This design was run with modified .lib files in place of the original ASAP7 PDK's. Gate delays, capacitances and power were changed (see the excerpt below), so these are not the results of the original ASAP7. The PDK's .lef, .gds and wire RC files are unchanged.

`src/rtl/uart_bus_sequencer.sv`:
```
// Bus-master sequencer for the UART register window: walks registers with wrap-around,
// streams write data in and read data out, retries failed accesses, latches a sticky error.
module uart_bus_sequencer #(
   parameter int                ADDR_W      = 32,
   parameter int                DATA_W      = 32,
   parameter int                NUM_REGS    = 5,
   parameter int                ADDR_STRIDE = 4,
   parameter logic [ADDR_W-1:0] BASE_ADDR   = '0,
   parameter int                CNT_W       = 8,
   parameter int                MAX_RETRY   = 3
) (
   input  logic                        clk,
   input  logic                        nReset,
   input  logic                        cmd_valid,
   output logic                        cmd_ready,
   input  logic                        cmd_write,
   input  logic [$clog2(NUM_REGS)-1:0] cmd_start_idx,
   input  logic [CNT_W-1:0]            cmd_count,
   input  logic [DATA_W-1:0]           wr_data,
   input  logic                        wr_valid,
   output logic                        wr_ready,
   output logic [DATA_W-1:0]           rd_data,
   output logic                        rd_valid,
   output logic [ADDR_W-1:0]           bus_addr,
   output logic                        bus_ren,
   output logic                        bus_wen,
   output logic [DATA_W-1:0]           bus_wdata,
   input  logic [DATA_W-1:0]           bus_rdata,
   input  logic                        bus_ready,
   input  logic                        bus_error,
   output logic                        busy,
   output logic                        done,
   output logic                        err,
   input  logic                        err_clear
);

   localparam int IDX_W   = $clog2(NUM_REGS);
   localparam int RETRY_W = (MAX_RETRY > 0) ? $clog2(MAX_RETRY + 1) : 1;

   localparam logic [IDX_W-1:0]   LAST_IDX  = IDX_W'(NUM_REGS - 1);
   localparam logic [RETRY_W-1:0] RETRY_LIM = RETRY_W'(MAX_RETRY);
   localparam logic [ADDR_W-1:0]  STRIDE_A  = ADDR_W'(ADDR_STRIDE);

   typedef enum logic [2:0] {
      S_IDLE,
      S_FETCH,
      S_ISSUE,
      S_WAIT,
      S_ERROR
   } state_e;

   state_e              state_q,     state_d;
   logic                write_q,     write_d;
   logic [IDX_W-1:0]    idx_q,       idx_d;
   logic [CNT_W-1:0]    remain_q,    remain_d;
   logic [RETRY_W-1:0]  retry_q,     retry_d;
   logic [ADDR_W-1:0]   bus_addr_q,  bus_addr_d;
   logic                bus_ren_q,   bus_ren_d;
   logic                bus_wen_q,   bus_wen_d;
   logic [DATA_W-1:0]   bus_wdata_q, bus_wdata_d;
   logic [DATA_W-1:0]   rd_data_q,   rd_data_d;
   logic                rd_valid_q,  rd_valid_d;
   logic                done_q,      done_d;
   logic                err_q,       err_d;

   assign cmd_ready = (state_q == S_IDLE);
   assign busy      = (state_q != S_IDLE);
   assign wr_ready  = (state_q == S_FETCH) && wr_valid;
   assign bus_addr  = bus_addr_q;
   assign bus_ren   = bus_ren_q;
   assign bus_wen   = bus_wen_q;
   assign bus_wdata = bus_wdata_q;
   assign rd_data   = rd_data_q;
   assign rd_valid  = rd_valid_q;
   assign done      = done_q;
   assign err       = err_q;

   always_comb begin
      state_d     = state_q;
      write_d     = write_q;
      idx_d       = idx_q;
      remain_d    = remain_q;
      retry_d     = retry_q;
      bus_addr_d  = bus_addr_q;
      bus_ren_d   = bus_ren_q;
      bus_wen_d   = bus_wen_q;
      bus_wdata_d = bus_wdata_q;
      rd_data_d   = rd_data_q;
      rd_valid_d  = 1'b0;
      done_d      = 1'b0;
      err_d       = err_q;

      case (state_q)
         S_IDLE: begin
            if (cmd_valid) begin
               write_d  = cmd_write;
               idx_d    = (cmd_start_idx > LAST_IDX) ? '0 : cmd_start_idx;
               remain_d = cmd_count;
               retry_d  = '0;
               if (cmd_count == '0) begin
                  done_d = 1'b1;
               end else begin
                  state_d = cmd_write ? S_FETCH : S_ISSUE;
               end
            end
         end

         S_FETCH: begin
            if (wr_valid) begin
               bus_wdata_d = wr_data;
               state_d     = S_ISSUE;
            end
         end

         S_ISSUE: begin
            bus_addr_d = BASE_ADDR + STRIDE_A * ADDR_W'(idx_q);
            bus_ren_d  = !write_q;
            bus_wen_d  = write_q;
            state_d    = S_WAIT;
         end

         S_WAIT: begin
            // bus_error wins over bus_ready; a retry reuses the held address and data
            if (bus_error) begin
               bus_ren_d = 1'b0;
               bus_wen_d = 1'b0;
               if (retry_q < RETRY_LIM) begin
                  retry_d = retry_q + RETRY_W'(1);
                  state_d = S_ISSUE;
               end else begin
                  err_d   = 1'b1;
                  state_d = S_ERROR;
               end
            end else if (bus_ready) begin
               bus_ren_d = 1'b0;
               bus_wen_d = 1'b0;
               retry_d   = '0;
               if (!write_q) begin
                  rd_data_d  = bus_rdata;
                  rd_valid_d = 1'b1;
               end
               remain_d = remain_q - CNT_W'(1);
               idx_d    = (idx_q == LAST_IDX) ? '0 : idx_q + IDX_W'(1);
               if (remain_q == CNT_W'(1)) begin
                  done_d  = 1'b1;
                  state_d = S_IDLE;
               end else begin
                  state_d = write_q ? S_FETCH : S_ISSUE;
               end
            end
         end

         S_ERROR: begin
            if (err_clear) begin
               err_d   = 1'b0;
               state_d = S_IDLE;
            end
         end

         default: state_d = S_IDLE;
      endcase
   end

   always_ff @(posedge clk or negedge nReset) begin
      if (!nReset) begin
         state_q     <= S_IDLE;
         write_q     <= 1'b0;
         idx_q       <= '0;
         remain_q    <= '0;
         retry_q     <= '0;
         bus_addr_q  <= BASE_ADDR;
         bus_ren_q   <= 1'b0;
         bus_wen_q   <= 1'b0;
         bus_wdata_q <= '0;
         rd_data_q   <= '0;
         rd_valid_q  <= 1'b0;
         done_q      <= 1'b0;
         err_q       <= 1'b0;
      end else begin
         state_q     <= state_d;
         write_q     <= write_d;
         idx_q       <= idx_d;
         remain_q    <= remain_d;
         retry_q     <= retry_d;
         bus_addr_q  <= bus_addr_d;
         bus_ren_q   <= bus_ren_d;
         bus_wen_q   <= bus_wen_d;
         bus_wdata_q <= bus_wdata_d;
         rd_data_q   <= rd_data_d;
         rd_valid_q  <= rd_valid_d;
         done_q      <= done_d;
         err_q       <= err_d;
      end
   end

endmodule

```
`config.mk`:
```
export PLATFORM = asap7
export DESIGN_NAME = uart_bus_sequencer
export DESIGN_NICKNAME = d
export VERILOG_FILES = /design/src/rtl/uart_bus_sequencer.sv
export SDC_FILE = /design/constraint.sdc
export NUM_CORES = 1
export LEC_CHECK = 0
export BC_NLDM_LIB_FILES = /design/modified/asap7sc7p5t_AO_RVT_FF_nldm_211120.lib /design/modified/asap7sc7p5t_INVBUF_RVT_FF_nldm_220122.lib /design/modified/asap7sc7p5t_OA_RVT_FF_nldm_211120.lib /design/modified/asap7sc7p5t_SIMPLE_RVT_FF_nldm_211120.lib /design/modified/asap7sc7p5t_SEQ_RVT_FF_nldm_220123.lib
export BUFFER_PORTS_ARGS = -buffer_cell BUFx4_ASAP7_75t_R
export CORE_MARGIN = 0.75
export CORE_UTILIZATION = 38
export CORNER = BC
export CTS_CLUSTER_DIAMETER = 8
export DETAILED_ROUTE_END_ITERATION = 10
export PLACE_DENSITY = 0.67
export SYNTH_ARGS = -nofsm -noshare
export SYNTH_HDL_FRONTEND = slang
export SYNTH_SLANG_ARGS = --single-unit
```
`constraint.sdc`:
```
# times in ps, capacitances in fF
create_clock -name clk -period 150 [get_ports clk]
set_clock_uncertainty 10 [all_clocks]
set_input_delay 45 -clock clk [delete_from_list [all_inputs] [get_ports clk]]
set_output_delay 45 -clock clk [all_outputs]
set_load 10 [all_outputs]
```
`asap7_excerpts/config.mk`:
```
# From asap7/config.mk (excerpt)
# A value set with ?= is a default, which the design's own settings replace.
export DONT_USE_CELLS          = *x1p*_ASAP7* *xp*_ASAP7*
export DONT_USE_CELLS          += SDF* ICG*
export IO_PLACER_H             ?= M4
export IO_PLACER_V             ?= M5
export MIN_ROUTING_LAYER       ?= M2
export MIN_CLK_ROUTING_LAYER   ?= M4
export MAX_ROUTING_LAYER       ?= M7
```
`asap7_excerpts/tech.lef`:
```
# From asap7/lef/asap7_tech_1x_201209.lef (excerpt)
LAYER M1
  TYPE ROUTING ;
  DIRECTION VERTICAL ;
  PITCH 0.036 ;
  WIDTH 0.018 ;
END M1
LAYER M2
  TYPE ROUTING ;
  DIRECTION HORIZONTAL ;
  WIDTH 0.018 ;
  PITCH 0.045 0.036 ;
END M2
LAYER M3
  TYPE ROUTING ;
  DIRECTION VERTICAL ;
  PITCH 0.036 ;
  WIDTH 0.018 ;
END M3
LAYER M4
  TYPE ROUTING ;
  DIRECTION HORIZONTAL ;
  PITCH 0.048 ;
  WIDTH 0.024 ;
END M4
LAYER M5
  TYPE ROUTING ;
  DIRECTION VERTICAL ;
  PITCH 0.048 ;
  WIDTH 0.024 ;
END M5
LAYER M6
  TYPE ROUTING ;
  DIRECTION HORIZONTAL ;
  PITCH 0.064 ;
  WIDTH 0.032 ;
END M6
LAYER M7
  TYPE ROUTING ;
  DIRECTION VERTICAL ;
  PITCH 0.064 ;
  WIDTH 0.032 ;
  TYPE ROUTING ;
  DIRECTION VERTICAL ;
END M7
# From asap7/lef/asap7sc7p5t_28_R_1x_220121a.lef (excerpt)
SITE asap7sc7p5t
  CLASS CORE ;
  SIZE 0.054 BY 0.270 ;
END asap7sc7p5t
```
`asap7_excerpts/setRC.tcl`:
```
# From asap7/setRC.tcl (excerpt)
# Resistance in kohm and capacitance in fF, per um of wire. Final timing uses extracted values instead.
set_layer_rc -layer M2 -resistance 4.62311E-02 -capacitance 1.84542E-01
set_layer_rc -layer M3 -resistance 3.63251E-02 -capacitance 1.53955E-01
set_layer_rc -layer M4 -resistance 2.03083E-02 -capacitance 1.89434E-01
set_layer_rc -layer M5 -resistance 1.93005E-02 -capacitance 1.71593E-01
set_layer_rc -layer M6 -resistance 1.18619E-02 -capacitance 1.76146E-01
set_layer_rc -layer M7 -resistance 1.25311E-02 -capacitance 1.47030E-01
set_wire_rc -signal -resistance 3.23151E-02 -capacitance 1.73323E-01
set_wire_rc -clock -resistance 5.13971E-02 -capacitance 1.44549E-01
```
`asap7_excerpts/modified/cells.lib`:
```
/* modified .lib (not the original values) */
/* An excerpt, not the whole library; the values are the modified ones that the flow read. It holds,
   for a selection of cell families, the type with the most instances after synthesis (run 1). It
   also covers part of the worst setup path after layout (run 1). Some of that path's arcs have
   their delay table, with only the index points near the path's slews and loads. The other tables
   are samples, cut to their first index points. Units and nominal conditions, the same in each
   file, are given once. Everything else is left out. */
/* /design/modified/asap7sc7p5t_AO_RVT_FF_nldm_211120.lib (modified) */
library (asap7sc7p5t_AO_RVT_FF_nldm_211120) {
  delay_model : table_lookup;
  capacitive_load_unit (1,ff);
  leakage_power_unit : "1pW";
  time_unit : "1ps";
  voltage_unit : "1V";
  nom_voltage : 0.77;
  lu_table_template (delay_template_7x7_x1) {
    variable_1 : input_net_transition;
    variable_2 : total_output_net_capacitance;
  }
  power_lut_template (power_template_7x7_x1) {
    variable_1 : input_transition_time;
    variable_2 : total_output_net_capacitance;
  }
  cell (AO21x1_ASAP7_75t_R) {
    area : 0.08748;
    leakage_power () {
      value : 77.0942;
    }
    pin (Y) {
      direction : output;
      function : "(A1 * A2) + (B)";
      timing () {
        related_pin : "A1";
        timing_sense : positive_unate;
        timing_type : combinational;
        cell_rise (delay_template_7x7_x1) {
          index_1 ("5, 10");
          index_2 ("0.72, 1.44");
          values ( \
            "7.87552, 9.32838", \
            "8.43629, 9.89152" \
          );
        }
      }
      internal_power () {
        related_pin : "B";
        when : "(!A1 * !A2)";
        rise_power (power_template_7x7_x1) {
          index_1 ("5, 10");
          index_2 ("0.72, 1.44, 2.88");
          values ( \
            "0.0660184, 0.0691242, 0.0718176", \
            "0.0628485, 0.0654041, 0.0681919" \
          );
        }
      }
    }
    pin (A1) {
      direction : input;
      capacitance : 0.663409;
    }
    pin (A2) {
      direction : input;
      capacitance : 0.678565;
    }
    pin (B) {
      direction : input;
      capacitance : 0.678875;
    }
  }
}
/* /design/modified/asap7sc7p5t_INVBUF_RVT_FF_nldm_220122.lib (modified) */
library (asap7sc7p5t_INVBUF_RVT_FF_nldm_211120) {
  lu_table_template (delay_template_7x7_x1) {
    variable_1 : input_net_transition;
    variable_2 : total_output_net_capacitance;
  }
  power_lut_template (power_template_7x7_x1) {
    variable_1 : input_transition_time;
    variable_2 : total_output_net_capacitance;
  }
  cell (BUFx2_ASAP7_75t_R) {
    area : 0.0729;
    leakage_power () {
      value : 156.561;
    }
    pin (Y) {
      direction : output;
      function : "A";
    }
    pin (A) {
      direction : input;
      capacitance : 0.646287;
    }
  }
  cell (BUFx3_ASAP7_75t_R) {
    area : 0.08748;
    pin (Y) {
      direction : output;
      function : "A";
      timing () {
        related_pin : "A";
        timing_sense : positive_unate;
        timing_type : combinational;
        cell_rise (delay_template_7x7_x1) {
          index_1 ("10, 20");
          index_2 ("1.44, 2.88, 5.76, 11.52");
          values ( \
            "8.66435, 9.75322, 11.6585, 15.1612", \
            "10.4448, 11.5467, 13.4603, 16.9346" \
          );
        }
      }
    }
    pin (A) {
      direction : input;
      capacitance : 0.776735;
    }
  }
  cell (BUFx6f_ASAP7_75t_R) {
    area : 0.1458;
    pin (Y) {
      direction : output;
      function : "A";
      timing () {
        related_pin : "A";
        timing_sense : positive_unate;
        timing_type : combinational;
        cell_rise (delay_template_7x7_x1) {
          index_1 ("5, 10, 20");
          index_2 ("5.76, 11.52");
          values ( \
            "8.49968, 10.4384", \
            "9.5339, 11.4558", \
            "11.2201, 13.1503" \
          );
        }
      }
    }
    pin (A) {
      direction : input;
      capacitance : 1.49314;
    }
  }
  cell (INVx1_ASAP7_75t_R) {
    area : 0.04374;
    leakage_power () {
      value : 44.6842;
    }
    pin (Y) {
      direction : output;
      function : "!A";
      timing () {
        related_pin : "A";
        timing_sense : negative_unate;
        timing_type : combinational;
        cell_rise (delay_template_7x7_x1) {
          index_1 ("5, 10, 20");
          index_2 ("0.72, 1.44, 2.88");
          values ( \
            "4.89066, 6.75026, 10.3917", \
            "6.28242, 8.33379, 11.9588", \
            "8.25202, 10.9769, 15.2706" \
          );
        }
      }
      internal_power () {
        related_pin : "A";
        rise_power (power_template_7x7_x1) {
          index_1 ("5, 10");
          index_2 ("0.72, 1.44, 2.88");
          values ( \
            "0.113963, 0.117372, 0.120168", \
            "0.109727, 0.111778, 0.113854" \
          );
        }
      }
    }
    pin (A) {
      direction : input;
      capacitance : 0.724739;
    }
  }
}
/* /design/modified/asap7sc7p5t_OA_RVT_FF_nldm_211120.lib (modified) */
library (asap7sc7p5t_OA_RVT_FF_nldm_211120) {
  lu_table_template (delay_template_7x7_x1) {
    variable_1 : input_net_transition;
    variable_2 : total_output_net_capacitance;
  }
  cell (OA21x2_ASAP7_75t_R) {
    area : 0.10206;
    leakage_power () {
      value : 134.968;
    }
    pin (Y) {
      direction : output;
      function : "(A1 * B) + (A2 * B)";
      timing () {
        related_pin : "A1";
        timing_sense : positive_unate;
        timing_type : combinational;
        cell_rise (delay_template_7x7_x1) {
          index_1 ("5, 10");
          index_2 ("1.44, 2.88, 5.76");
          values ( \
            "8.52125, 9.89998, 12.2616", \
            "9.31748, 10.6965, 13.0563" \
          );
        }
      }
    }
    pin (A1) {
      direction : input;
      capacitance : 0.507053;
    }
    pin (A2) {
      direction : input;
      capacitance : 0.531762;
    }
    pin (B) {
      direction : input;
      capacitance : 0.521783;
    }
  }
}
/* /design/modified/asap7sc7p5t_SIMPLE_RVT_FF_nldm_211120.lib (modified) */
library (asap7sc7p5t_SIMPLE_RVT_FF_nldm_250407) {
  lu_table_template (delay_template_7x7) {
    variable_1 : input_net_transition;
    variable_2 : total_output_net_capacitance;
  }
  cell (AND2x2_ASAP7_75t_R) {
    area : 0.08748;
    cell_leakage_power : 159.932;
    leakage_power () {
      value : 159.932;
    }
    pin (Y) {
      direction : output;
      function : "(A * B)";
    }
    pin (A) {
      direction : input;
      capacitance : 0.667322;
    }
    pin (B) {
      direction : input;
      capacitance : 0.680873;
    }
  }
  cell (AND4x1_ASAP7_75t_R) {
    area : 0.10206;
    pin (Y) {
      direction : output;
      function : "(A * B * C * D)";
      timing () {
        related_pin : "B";
        timing_sense : positive_unate;
        timing_type : combinational;
        cell_rise (delay_template_7x7) {
          index_1 ("5, 10");
          index_2 ("1.44, 2.88");
          values ( \
            "14.8661, 17.9604", \
            "15.4458, 18.5382" \
          );
        }
      }
    }
    pin (A) {
      direction : input;
      capacitance : 0.775956;
    }
    pin (B) {
      direction : input;
      capacitance : 0.724354;
    }
    pin (C) {
      direction : input;
      capacitance : 0.722291;
    }
    pin (D) {
      direction : input;
      capacitance : 0.743466;
    }
  }
  cell (NAND2x1_ASAP7_75t_R) {
    area : 0.08748;
    cell_leakage_power : 70.8321;
    leakage_power () {
      value : 70.8321;
    }
    pin (Y) {
      direction : output;
      function : "(!A) + (!B)";
      timing () {
        related_pin : "A";
        timing_sense : negative_unate;
        timing_type : combinational;
        cell_rise (delay_template_7x7) {
          index_1 ("5, 10, 20");
          index_2 ("0.72, 1.44, 2.88");
          values ( \
            "4.42032, 5.5616, 7.7801", \
            "5.35457, 6.50267, 8.73628", \
            "7.00775, 8.37381, 10.6955" \
          );
        }
      }
    }
    pin (A) {
      direction : input;
      capacitance : 1.30557;
    }
    pin (B) {
      direction : input;
      capacitance : 1.30747;
    }
  }
  cell (NOR2x1_ASAP7_75t_R) {
    area : 0.08748;
    cell_leakage_power : 41.7443;
    leakage_power () {
      value : 41.7443;
    }
    pin (Y) {
      direction : output;
      function : "(!A * !B)";
      timing () {
        related_pin : "A";
        timing_sense : negative_unate;
        timing_type : combinational;
        cell_rise (delay_template_7x7) {
          index_1 ("5, 10");
          index_2 ("0.72, 1.44");
          values ( \
            "3.77544, 4.82658", \
            "4.45359, 5.53828" \
          );
        }
      }
    }
    pin (A) {
      direction : input;
      capacitance : 0.882446;
    }
    pin (B) {
      direction : input;
      capacitance : 0.894394;
    }
  }
  cell (OR3x1_ASAP7_75t_R) {
    area : 0.08748;
    cell_leakage_power : 91.7364;
    leakage_power () {
      value : 91.7364;
    }
    pin (Y) {
      direction : output;
      function : "(A) + (B) + (C)";
      timing () {
        related_pin : "A";
        timing_sense : positive_unate;
        timing_type : combinational;
        cell_rise (delay_template_7x7) {
          index_1 ("5, 10");
          index_2 ("0.72, 1.44, 2.88");
          values ( \
            "5.79161, 6.99834, 9.26016", \
            "6.60748, 7.81573, 10.0819" \
          );
        }
      }
    }
    pin (A) {
      direction : input;
      capacitance : 0.607936;
    }
    pin (B) {
      direction : input;
      capacitance : 0.570264;
    }
    pin (C) {
      direction : input;
      capacitance : 0.601029;
    }
  }
  cell (TIEHIx1_ASAP7_75t_R) {
    area : 0.04374;
    cell_leakage_power : 1.54807;
    leakage_power () {
      value : 1.54807;
    }
    pin (H) {
      direction : output;
      function : "1";
    }
  }
}
/* /design/modified/asap7sc7p5t_SEQ_RVT_FF_nldm_220123.lib (modified) */
library (asap7sc7p5t_SEQ_RVT_FF_nldm_220123) {
  lu_table_template (delay_template_7x7) {
    variable_1 : input_net_transition;
    variable_2 : total_output_net_capacitance;
  }
  power_lut_template (passive_power_template_7x1) {
    variable_1 : input_transition_time;
  }
  cell (DFFASRHQNx1_ASAP7_75t_R) {
    area : 0.37908;
    leakage_power () {
      value : 360.368;
    }
    pin (QN) {
      direction : output;
      function : "IQN";
      timing () {
        related_pin : "CLK";
        timing_sense : non_unate;
        timing_type : rising_edge;
        cell_rise (delay_template_7x7) {
          index_1 ("10, 20, 40");
          index_2 ("2.88, 5.76, 11.52");
          values ( \
            "27.265, 32.7804, 42.1854", \
            "28.8084, 34.3255, 43.7269", \
            "31.0476, 36.5642, 45.9618" \
          );
        }
      }
    }
    pin (CLK) {
      direction : input;
      capacitance : 0.558499;
      internal_power () {
        when : "(!D * !RESETN * !SETN * !QN)";
        rise_power (passive_power_template_7x1) {
          index_1 ("5, 10");
          values ( \
            "0.311085, 0.306584" \
          );
        }
      }
    }
    pin (D) {
      direction : input;
      capacitance : 0.692006;
    }
    pin (RESETN) {
      direction : input;
      capacitance : 0.891229;
    }
    pin (SETN) {
      direction : input;
      capacitance : 1.29255;
    }
    ff (IQN,IQNN) {
      clear : "!SETN";
      clocked_on : "CLK";
      next_state : "!D";
      preset : "!RESETN";
    }
  }
}
```
Results with the modified .lib:
Use of the excerpt's cells after synthesis (run 1)
Cells by type: INVx1 (count 90, area 3.937 sq um); DFFASRHQNx1 (count 89, area 33.738 sq um); AO21x1 (count 51, area 4.461 sq um); BUFx2 (count 36, area 2.624 sq um); AND2x2 (count 35, area 3.062 sq um); NOR2x1 (count 35, area 3.062 sq um); OA21x2 (count 16, area 1.633 sq um); NAND2x1 (count 12, area 1.050 sq um); BUFx6f (count 7, area 1.021 sq um); BUFx3 (count 4, area 0.350 sq um); OR3x1 (count 4, area 0.350 sq um); AND4x1 (count 3, area 0.306 sq um); TIEHIx1 (count 1, area 0.044 sq um); other types (21) (count 87, area 9.594 sq um); total (count 470, area 65.231 sq um).

Worst setup path after layout (run 1), arc by arc
Extracted parasitics: loads include the wires, and delays are computed at the effective capacitance, not at the whole load.

Path kind: reg2out. Clock arrival at the launching flip-flop: 31.8 ps.

Arc by arc: DFFASRHQNx1 (pins CLK->QN, transitions rise->rise, wire delay to the input 0.0 ps, input slew 14.0 ps, load capacitance 3.04 fF, arc delay 28.1 ps, arrival at the output 59.9 ps); BUFx3 (pins A->Y, transitions rise->rise, wire delay to the input 0.1 ps, input slew 16.3 ps, load capacitance 3.06 fF, arc delay 10.9 ps, arrival at the output 71.0 ps); AND4x1 (pins B->Y, transitions rise->rise, wire delay to the input 0.3 ps, input slew 6.5 ps, load capacitance 2.57 fF, arc delay 17.4 ps, arrival at the output 88.7 ps); BUFx6f (pins A->Y, transitions rise->rise, wire delay to the input 0.2 ps, input slew 13.9 ps, load capacitance 10.81 fF, arc delay 10.1 ps, arrival at the output 99.0 ps).

Arrival time: 102.2 ps. Data required time: 95.0 ps. Setup slack: -7.2 ps.

Results with the modified .lib:
==> flow_summary.yaml, run 1 <==
sta:
  setup_viol: 2
  final_hold_viol_count: 0
  fin_hold_ws_ps: 11.3
  worstMarginPinSlew_ps: 75.4
  maxSlewHeadroom_pct: 76.4
  fin_crit_ps: 157
  fin_crit_sh_pct: 105
  rsz0062_at_grt: "true"
  fmax_mhz: 6360
  fin_tns_setup_ps: -11.4
  timing.final.ws_setup_ps: -7.23
  finalMaxSlewViolations: 0
die:
  die_h_um: 14.6
  die-area_um2: 213
  chipWidth_um: 14.6
  rows: 48
  num_io_pins: 187
  initial_core_util_pct: 38.5
  coreArea_um2: 169
clock_network:
  cts.sinks: 89
  tritoncts: "built"
  clk_pin_slew_ps: 14
  numCtsBuffers: 9
  holdBufCountCts: 0
  clkLatencyLatePin_ps: 32
  clk_path_buf_depth: 2
  htreeDepth: 3
  cts_root_buffer: "BUFx4"
global_route:
  grt_usage_pct: 8.31
  grt_max_degree: 39
  grt_overflow: 0
  grt_pass1_wl_mm: 2.26
  grt_pass1_vias: 4726
worst_setup_path:
  cp-start-kind: "flop"
  worstPathRequired_ps: 95
  r2r_end: "rd_data[21]$_DFFE_PN0P_"
  ff2ff_path_depth: 10
  cp_max_fo: 4
  end_kind: "output port"
  timing.rr.start: "state_q[0]$_DFFE_PN0P_"
  critPathKind: "reg -> out"
  cp.arrival_ps: 102
  rrSetupSlack_ps: 3
synthesis:
  yosys-top-cells-count: "INVx1 (90), DFFASRHQNx1 (89), AO21x1 (51), BUFx2 (36)"
  synth_fa_ha_area_share_pct: 0
  ys_top_cells_by_area: "DFFASRHQNx1 (52%), AO21x1 (6.8%), INVx1 (6.0%)"
  ys_types: 34
  yosys_warnings: 1
  synth_compound_gate_area_share_pct: 19.2
  ys.flop_type: "DFFASRHQNx1"
  synth_comb_area_leader: "compound AO/OA/AOI/OAI gates"
  ys_seq_area_share_pct: 51.7
  yosys.area_share.simple_pct: 16.5
  yosysMostFrequentCell: "INVx1"
  ys_ff_latch: 89
  synth_top_cell_area_share_pct: 51.7
  synth_cells: 470
  synth-xor-area-share_pct: 0
  synth.avg_cell_area_um2: 0.139
  async_flop_share_pct: 100
  syn_area_um2: 65.2
  synth_top_area_cell: "DFFASRHQNx1"
drt:
  drt-pass1-iter-count: 4
  drt-m2-wl_um: 552
  m4_length_um: 165
  drt-total-wl_mm: 1.48
  drtIter0Drc: 113
  wl_m3_um: 651
  vias: 5067
  via_per_inst: 5.96
  wire_per_inst_um: 1.74
  drc_errors: 0
  detail-route-antenna-nets: 0
cells_and_area:
  n_antenna_cell: 0
  stdcell_count: 850
  nNetsFinal: 833
  area_delta_synth_final_pct: 40.1
  postLayoutCoreUtil_pct: 53.9
  drive_gt1_share_pct: 41.4
  nFillCells: 876
  multi_input_area_um2: 23.5
  seqCellArea_um2: 33.7
power_and_ir_drop:
  pwr_density_cell_nw_per_um2: 62300
  clockPowerShare_pct: 8.9
  power.internal_mw: 2.75
  p_total_mw: 5.69
  swShare_pct: 51.8
  p_leak_nw: 75.2
  p_seq_share_pct: 29.2
  comb_power_share_pct: 61.9
  ir_drop_mv: 11.5
  p_sw_mw: 2.95
worst_hold_path:
  hold_end: "bus_wen$_DFFE_PN0P_"
  min_path_type: "reg -> reg"
  hold_depth: 1
  min_from: "bus_wen$_DFFE_PN0P_"
place:
  buffer_ports.inserted: 157
  dp_cells: 809
  hpwl_mm: 1.11
  gp_congestion: 0.563
run:
  max_cap_violations: 0
status:
  violations: "negative setup slack"
  status: "finished, violations left"
-- stage by stage --
step                cell area [um^2]  setup WS (ps)
finish                          91.4          -7.23
global route                    91.4          -10.7
CTS                             89.5          -6.37
detailed placement              86.9           1.67
global placement                86.9           2.17
floorplan                       70.3           2.43
-- worst max-delay path, stage by stage (launching register included) --
cell         delay [ps]
DFFASRHQNx1          28
BUFx3                11
AND4x1               17
BUFx6f               10
-- layout make-up --
cell class                 instances  area share, %
clock buffer                      11           1.45
tie                              118           5.65
timing repair buffer             196           22.0
sequential                        89           36.9
timing repair inverter             3          0.271
multi-input combinational        241           25.7
clock inverter                     4          0.351
tap                               96           3.06
inverter                          92           4.56
-- power by group through the flow --
stage	logic, mW	clock network (mW)	registers (mW)
2_1_floorplan	2.66	0	1.66
3_3_place_gp	3.36	0	1.69
3_5_place_dp	3.38	0	1.69
4_1_cts	3.47	0.516	1.66
5_1_grt	3.65	0.544	1.69
6_report	3.53	0.507	1.66
-- flip-flops by register name, summed over array words and instances (netlist names), 2 cells and up --
name       cells
bus_addr       3
bus_wdata     32
idx_q          3
rd_data       32
remain_q       8
retry_q        2
state_q        3
-- worst max-delay path by stage --
| stage | startpoint | end | cells past startpoint |
|---|---|---|---|
| after global routing | state_q[1]$_DFFE_PN0P_ | wr_ready | 3 |
| after detailed placement | bus_ready | rd_data[30]$_DFFE_PN0P_ | 5 |
| after floorplan | state_q[0]$_DFFE_PN0P_ | wr_ready | 4 |
| after CTS | state_q[0]$_DFFE_PN0P_ | wr_ready | 3 |
| after global placement | bus_ready | rd_data[24]$_DFFE_PN0P_ | 5 |
| final | state_q[1]$_DFFE_PN0P_ | wr_ready | 3 |
-- metal layers --
| metal | GRT usage, % | part of all wire (%) |
|---|---|---|
| M3 | 14.8 | 44 |
| M5 | 4.55 | 7.4 |
| M7 | 0 | 0 |
| M6 | 0 | 0 |
| M2 | 19.4 | 37 |
| M4 | 2.53 | 11 |
-- logic make-up after synthesis --
logic type | count (synthesis)
buf+inv | 139
compound gates | 123
simple gates | 117
flops | 89
other cells | 2
-- placed cells by master, fill, tap and decap left out, types with 5 or more instances in the layout --
cell and instances:
AO21x2 29, BUFx4 163, INVx1 89, NAND2x1 11, OA211x2 5, BUFx3 28
OAI22x1 6, DFFASRHQNx1 89, NOR2x1 35, OA21x2 16, TIEHIx1 89, AND2x2 35
BUFx6f 13, AO21x1 51, AND3x1 14, TIELOx1 29, AOI21x1 8
-- repair_timing --
item,4_1_cts,5_1_grt
resized for setup,8,9
pin swaps,1,3
setup endpoints to repair,3,35
cloned,0,5
setup buffers,9,12
No activity file was read; power rests on OpenSTA's default activity.
==> run 2, diff against run 1 <==
- PLACE_DENSITY: 0.67 -> unset
Results with the modified .lib:
==> run 2 against run 1 <==
The flow still finishes with violations (negative setup slack). Cell count shrank 2.2%. Critical path depth is the same. Total power fell by 1.4%. Flip-flop and latch count is the same. Global-route usage about the same. Routed wire length down 3.9%. Sequential share of layout area up 0.79 points. Sequential power is essentially flat. Via count shrank 4.1%.
==> flow_summary.yaml, run 2 (synthesized netlist as in run 1, its figures left out) <==
status:
  status: "finished, violations left"
  violations: "negative setup slack"
clock_network:
  holdBufCountCts: 0
  clk_pin_slew_ps: 14
  numCtsBuffers: 9
  htreeDepth: 3
  clkLatencyLatePin_ps: 32
  clk_path_buf_depth: 2
  cts.sinks: 89
  tritoncts: "built"
  cts_root_buffer: "BUFx4"
worst_setup_path:
  cp_max_fo: 3
  cp-start-kind: "flop"
  critPathKind: "reg -> out"
  end_kind: "output port"
  ff2ff_path_depth: 6
  worstPathRequired_ps: 95
  cp.arrival_ps: 101
global_route:
  grt_usage_pct: 8.28
  grt_max_degree: 63
  grt_pass1_wl_mm: 2.25
  grt_overflow: 0
  grt_pass1_vias: 4792
place:
  pre_cts_slack_ps: 4.72
  gp_congestion: 0.558
  dpl_cell_area_um2: 87.0
  hpwl_mm: 1.11
  dp_cells: 810
  buffer_ports.inserted: 157
drt:
  drt-pass1-iter-count: 5
  wire_per_inst_um: 1.71
  drtIter0Drc: 121
  detail-route-antenna-nets: 0
  drc_errors: 0
  drt-total-wl_mm: 1.42
  vias: 4861
  via_per_inst: 5.85
power_and_ir_drop:
  ir_drop_mv: 9.61
  p_leak_nw: 70.8
  pwr_density_cell_nw_per_um2: 62800
  p_total_mw: 5.62
sta:
  fin_crit_sh_pct: 104
  final_hold_viol_count: 0
  fmax_mhz: 6400
  maxSlewHeadroom_pct: 75.0
  worstMarginPinSlew_ps: 79.9
  setup_viol: 2
  timing.final.ws_setup_ps: -6.26
  fin_crit_ps: 156
  fin_tns_setup_ps: -9.82
  finalMaxSlewViolations: 0
  fin_hold_ws_ps: 11.1
  rsz0062_at_grt: "true"
cells_and_area:
  stdcell_area_um2: 89.4
  final_common_cell: "BUFx4"
  postLayoutCoreUtil_pct: 52.8
  nNetsFinal: 813
  n_antenna_cell: 0
  stdcell_count: 831
  drive_gt1_share_pct: 40.0
  layout_common_cells: "BUFx4 (163), INVx1 (89), DFFASRHQNx1 (89), TIEHIx1 (89), AO21x1 (51)"
  area_delta_synth_final_pct: 37.1
worst_hold_path:
  hold_depth: 1
  min_path_type: "reg -> reg"
die:
  num_io_pins: 187
  coreArea_um2: 169
  die_h_um: 14.6
  chipWidth_um: 14.6
  die-area_um2: 213
  rows: 48
  initial_core_util_pct: 38.5
run:
  max_cap_violations: 0
## run 2: changes by cell type in the layout (fill, tap and decap cells not counted), sizes merged
cell	change
BUF	-12
OR4	-1
INV	-6
## run 2: power breakdown
| part | leakage [nW] | internal, mW | switching (mW) |
|---|---|---|---|
| registers | 19.4 | 1.39 | 0.271 |
| logic | 48.9 | 1.13 | 2.30 |
| clock network | 2.52 | 0.209 | 0.319 |
| total | 70.8 | 2.72 | 2.89 |
## run 2: worst paths after layout
| kind | to | slack [ps] | from |
|---|---|---|---|
| worst max-delay path | wr_ready | -6 | state_q[0]$_DFFE_PN0P_ |
| worst min-delay path | bus_wen$_DFFE_PN0P_ | 11 | bus_wen$_DFFE_PN0P_ |
| worst max register to register | bus_wdata[23]$_DFFE_PN0P_ | 5 | state_q[0]$_DFFE_PN0P_ |
| worst min register to register | bus_wen$_DFFE_PN0P_ | 11 | bus_wen$_DFFE_PN0P_ |
| max in group asynchronous | bus_wdata[28]$_DFFE_PN0P_ | 65 | nReset |
| min in group asynchronous | rd_data[18]$_DFFE_PN0P_ | 13 | nReset |
## run 2: cell type report
class	count	area, um^2
fillers	962	79.9
flip-flops and latches	89	33.7
multi-input cells	240	23.4
repair buffers	180	18.5
tie cells	118	5.16
inverters	92	4.13
well taps	96	2.80
clock buffers	15	1.72
clock inverters	1	0.0875
## run 2: worst max-delay path, cell delays in order, from the launching register on
cell and delay (ps):
DFFASRHQNx1 30, INVx2 9, AND4x1 17, BUFx6f 10
## run 2: per-layer routing
metal,wire length (um),track usage [%],vias up
M7,0,0,-
M6,0,0,0
M5,112,4.64,0
M4,141,2.53,125
M3,655,15.9,322
M2,510,17.8,2552
M1,-,-,1862
## run 2: timing repair
action,CTS,global route
setup endpoints to repair,3,3
pin swaps,2,1
resized for setup,7,1
setup buffers,2,3
endpoints found under the hold margin,0,0
==> run 3, diff against run 2 <==
- CORE_MARGIN: 0.75 -> 1
- CORE_UTILIZATION: 38 -> 51
- PLACE_DENSITY: unset -> 0.82
Results with the modified .lib:
==> run 3 against run 2 <==
The run still ends with negative setup slack unresolved. Highest routed layer unchanged. Critical endpoint is now cmd_ready. Sequential share of layout area grew 0.055 points. Combinational power is essentially flat. Largest power group unchanged. Global-route usage grew 1.8 points. Clock power grew 0.9%. Routed wire length grew 0.49%. First-iteration DRC count grew 11%.
==> flow_summary.yaml, run 3 (synthesized netlist as in run 1, its figures left out) <==
sta:
  final_hold_viol_count: 0
  fin_crit_ps: 155
  fmax_mhz: 6460
  rsz0062_at_grt: "true"
  setup_viol: 2
  worstMarginPinSlew_ps: 60.8
  maxSlewHeadroom_pct: 81.0
  fin_crit_sh_pct: 103
  fin_hold_ws_ps: 11.3
  timing.final.ws_setup_ps: -4.80
  finalMaxSlewViolations: 0
power_and_ir_drop:
  p_leak_nw: 71.1
  p_seq_share_pct: 29.5
  comb_power_share_pct: 61.1
  p_total_mw: 5.66
  clockPowerShare_pct: 9.4
  swShare_pct: 51.4
  pwr_density_cell_nw_per_um2: 63300
  power.internal_mw: 2.75
  ir_drop_mv: 40.1
  p_sw_mw: 2.91
clock_network:
  numCtsBuffers: 9
  cts.sinks: 89
  holdBufCountCts: 0
  clk_pin_slew_ps: 13
  tritoncts: "built"
  htreeDepth: 3
  clkLatencyLatePin_ps: 32
  clk_path_buf_depth: 2
  cts_root_buffer: "BUFx4"
die:
  num_io_pins: 187
  die-area_um2: 177
  die_h_um: 13.3
  chipWidth_um: 13.3
  rows: 41
  coreArea_um2: 124
  initial_core_util_pct: 52.5
drt:
  vias: 5008
  drt-total-wl_mm: 1.43
  drt-pass1-iter-count: 3
  wire_per_inst_um: 1.74
  via_per_inst: 6.11
  drtIter0Drc: 134
  drc_errors: 0
  detail-route-antenna-nets: 0
worst_setup_path:
  end_kind: "output port"
  cpPeakStageDelay_ps: 30
  cp_max_fo: 3
  worstPathCellList: "AND2x4, NAND2x2, INVx3, BUFx6f"
  crit_start: "state_q[0]$_DFFE_PN0P_"
  timing.rr.start: "state_q[0]$_DFFE_PN0P_"
  path_delay_family: "flip-flops"
  worstPathRequired_ps: 95
  cp.arrival_ps: 100
  critPathKind: "reg -> out"
  worst-path-buf-inv: 2
  cp_slowest_cell: "DFFASRHQNx1"
  cp-start-kind: "flop"
cells_and_area:
  nNetsFinal: 815
  layout_common_cells: "BUFx4 (163), INVx1 (89), DFFASRHQNx1 (89), TIEHIx1 (89), AO21x1 (51)"
  area_delta_synth_final_pct: 36.9
  drive_gt1_share_pct: 40.2
  final_common_cell: "BUFx4"
  n_antenna_cell: 0
place:
  hpwl_mm: 1.12
  gp_congestion: 0.532
  buffer_ports.inserted: 157
run:
  max_cap_violations: 0
global_route:
  grt_usage_pct: 10.1
  grt_pass1_vias: 4831
  grt_overflow: 0
  grt_max_degree: 39
  grt_pass1_wl_mm: 2.32
worst_hold_path:
  min_from: "bus_wen$_DFFE_PN0P_"
  min_path_type: "reg -> reg"
status:
  status: "finished, violations left"
  violations: "negative setup slack"
## run 3: changes by cell type in the layout (fill, tap and decap cells not counted)
cell    previous run  this run
BUFx12             1         2
BUFx3             18        19
BUFx6f             8         9
BUFx8              2         1
INVx3              1         2
INVx4              1         0
## run 3: cell type report
cell class              count  area [um^2]
fillers                   670         35.0
flip-flops and latches     89         33.7
multi-input cells         240         23.4
repair buffers            182         18.7
tie cells                 118         5.16
inverters                  92         4.13
well taps                  82         2.39
clock buffers              15         1.78
clock inverters             1       0.0729
## run 3: what timing repair did
action,in CTS,in global routing
setup buffers,5,1
endpoints found under the setup margin,3,3
resized for setup,8,0
pin swaps,2,1
## run 3: worst reg2reg max path, stage delays in order, from the launching register on
cell and delay [ps]:
DFFASRHQNx1 30, BUFx3 11, BUFx3 10, NOR2x2 8, NAND2x2 5, OR4x2 23
BUFx3 14, AND2x2 18, AO21x2 11
## run 3: per-layer routing
layer / vias up / track usage (%) / routed length, um
M7: - / 0 / 0
M6: 0 / 0 / 0
M5: 0 / 4.45 / 93
M4: 125 / 3.67 / 163
M3: 375 / 19.7 / 685
M2: 2642 / 22.5 / 483
M1: 1866 / - / -
## run 3: final timing paths
kind,end,cells after the start,slack (ps)
max,cmd_ready,4,-5
min,bus_wen$_DFFE_PN0P_,1,11
max reg2reg,rd_data[8]$_DFFE_PN0P_,8,7
min reg2reg,bus_wen$_DFFE_PN0P_,1,11
max in group asynchronous,idx_q[2]$_DFFE_PN0P_,2,77
min in group asynchronous,rd_data[30]$_DFFE_PN0P_,1,11
## run 3: stage by stage
step / TNS (ps) / setup slack [ps] / utilization (%) / instances / area (um^2)
4_1_cts: -9.77 / -4.90 / 71.8 / 818 / 89.2
3_3_place_gp: 0 / 5.49 / 69.8 / 797 / 86.7
6_report: -9.44 / -4.80 / 71.8 / 819 / 89.3
3_5_place_dp: 0 / 5.41 / 69.8 / 797 / 86.7
5_1_grt: -20.8 / -9.13 / 71.8 / 819 / 89.3
2_1_floorplan: 0 / 2.43 / - / 586 / 70.3
## run 3: power groups by stage
| stage | logic [mW] | registers [mW] | clock network, mW |
|---|---|---|---|
| CTS | 3.46 | 1.67 | 0.539 |
| detailed placement | 3.41 | 1.69 | 0 |
| finish | 3.46 | 1.67 | 0.533 |
| global route | 3.57 | 1.69 | 0.569 |
| global placement | 3.37 | 1.68 | 0 |
| floorplan | 2.66 | 1.66 | 0 |
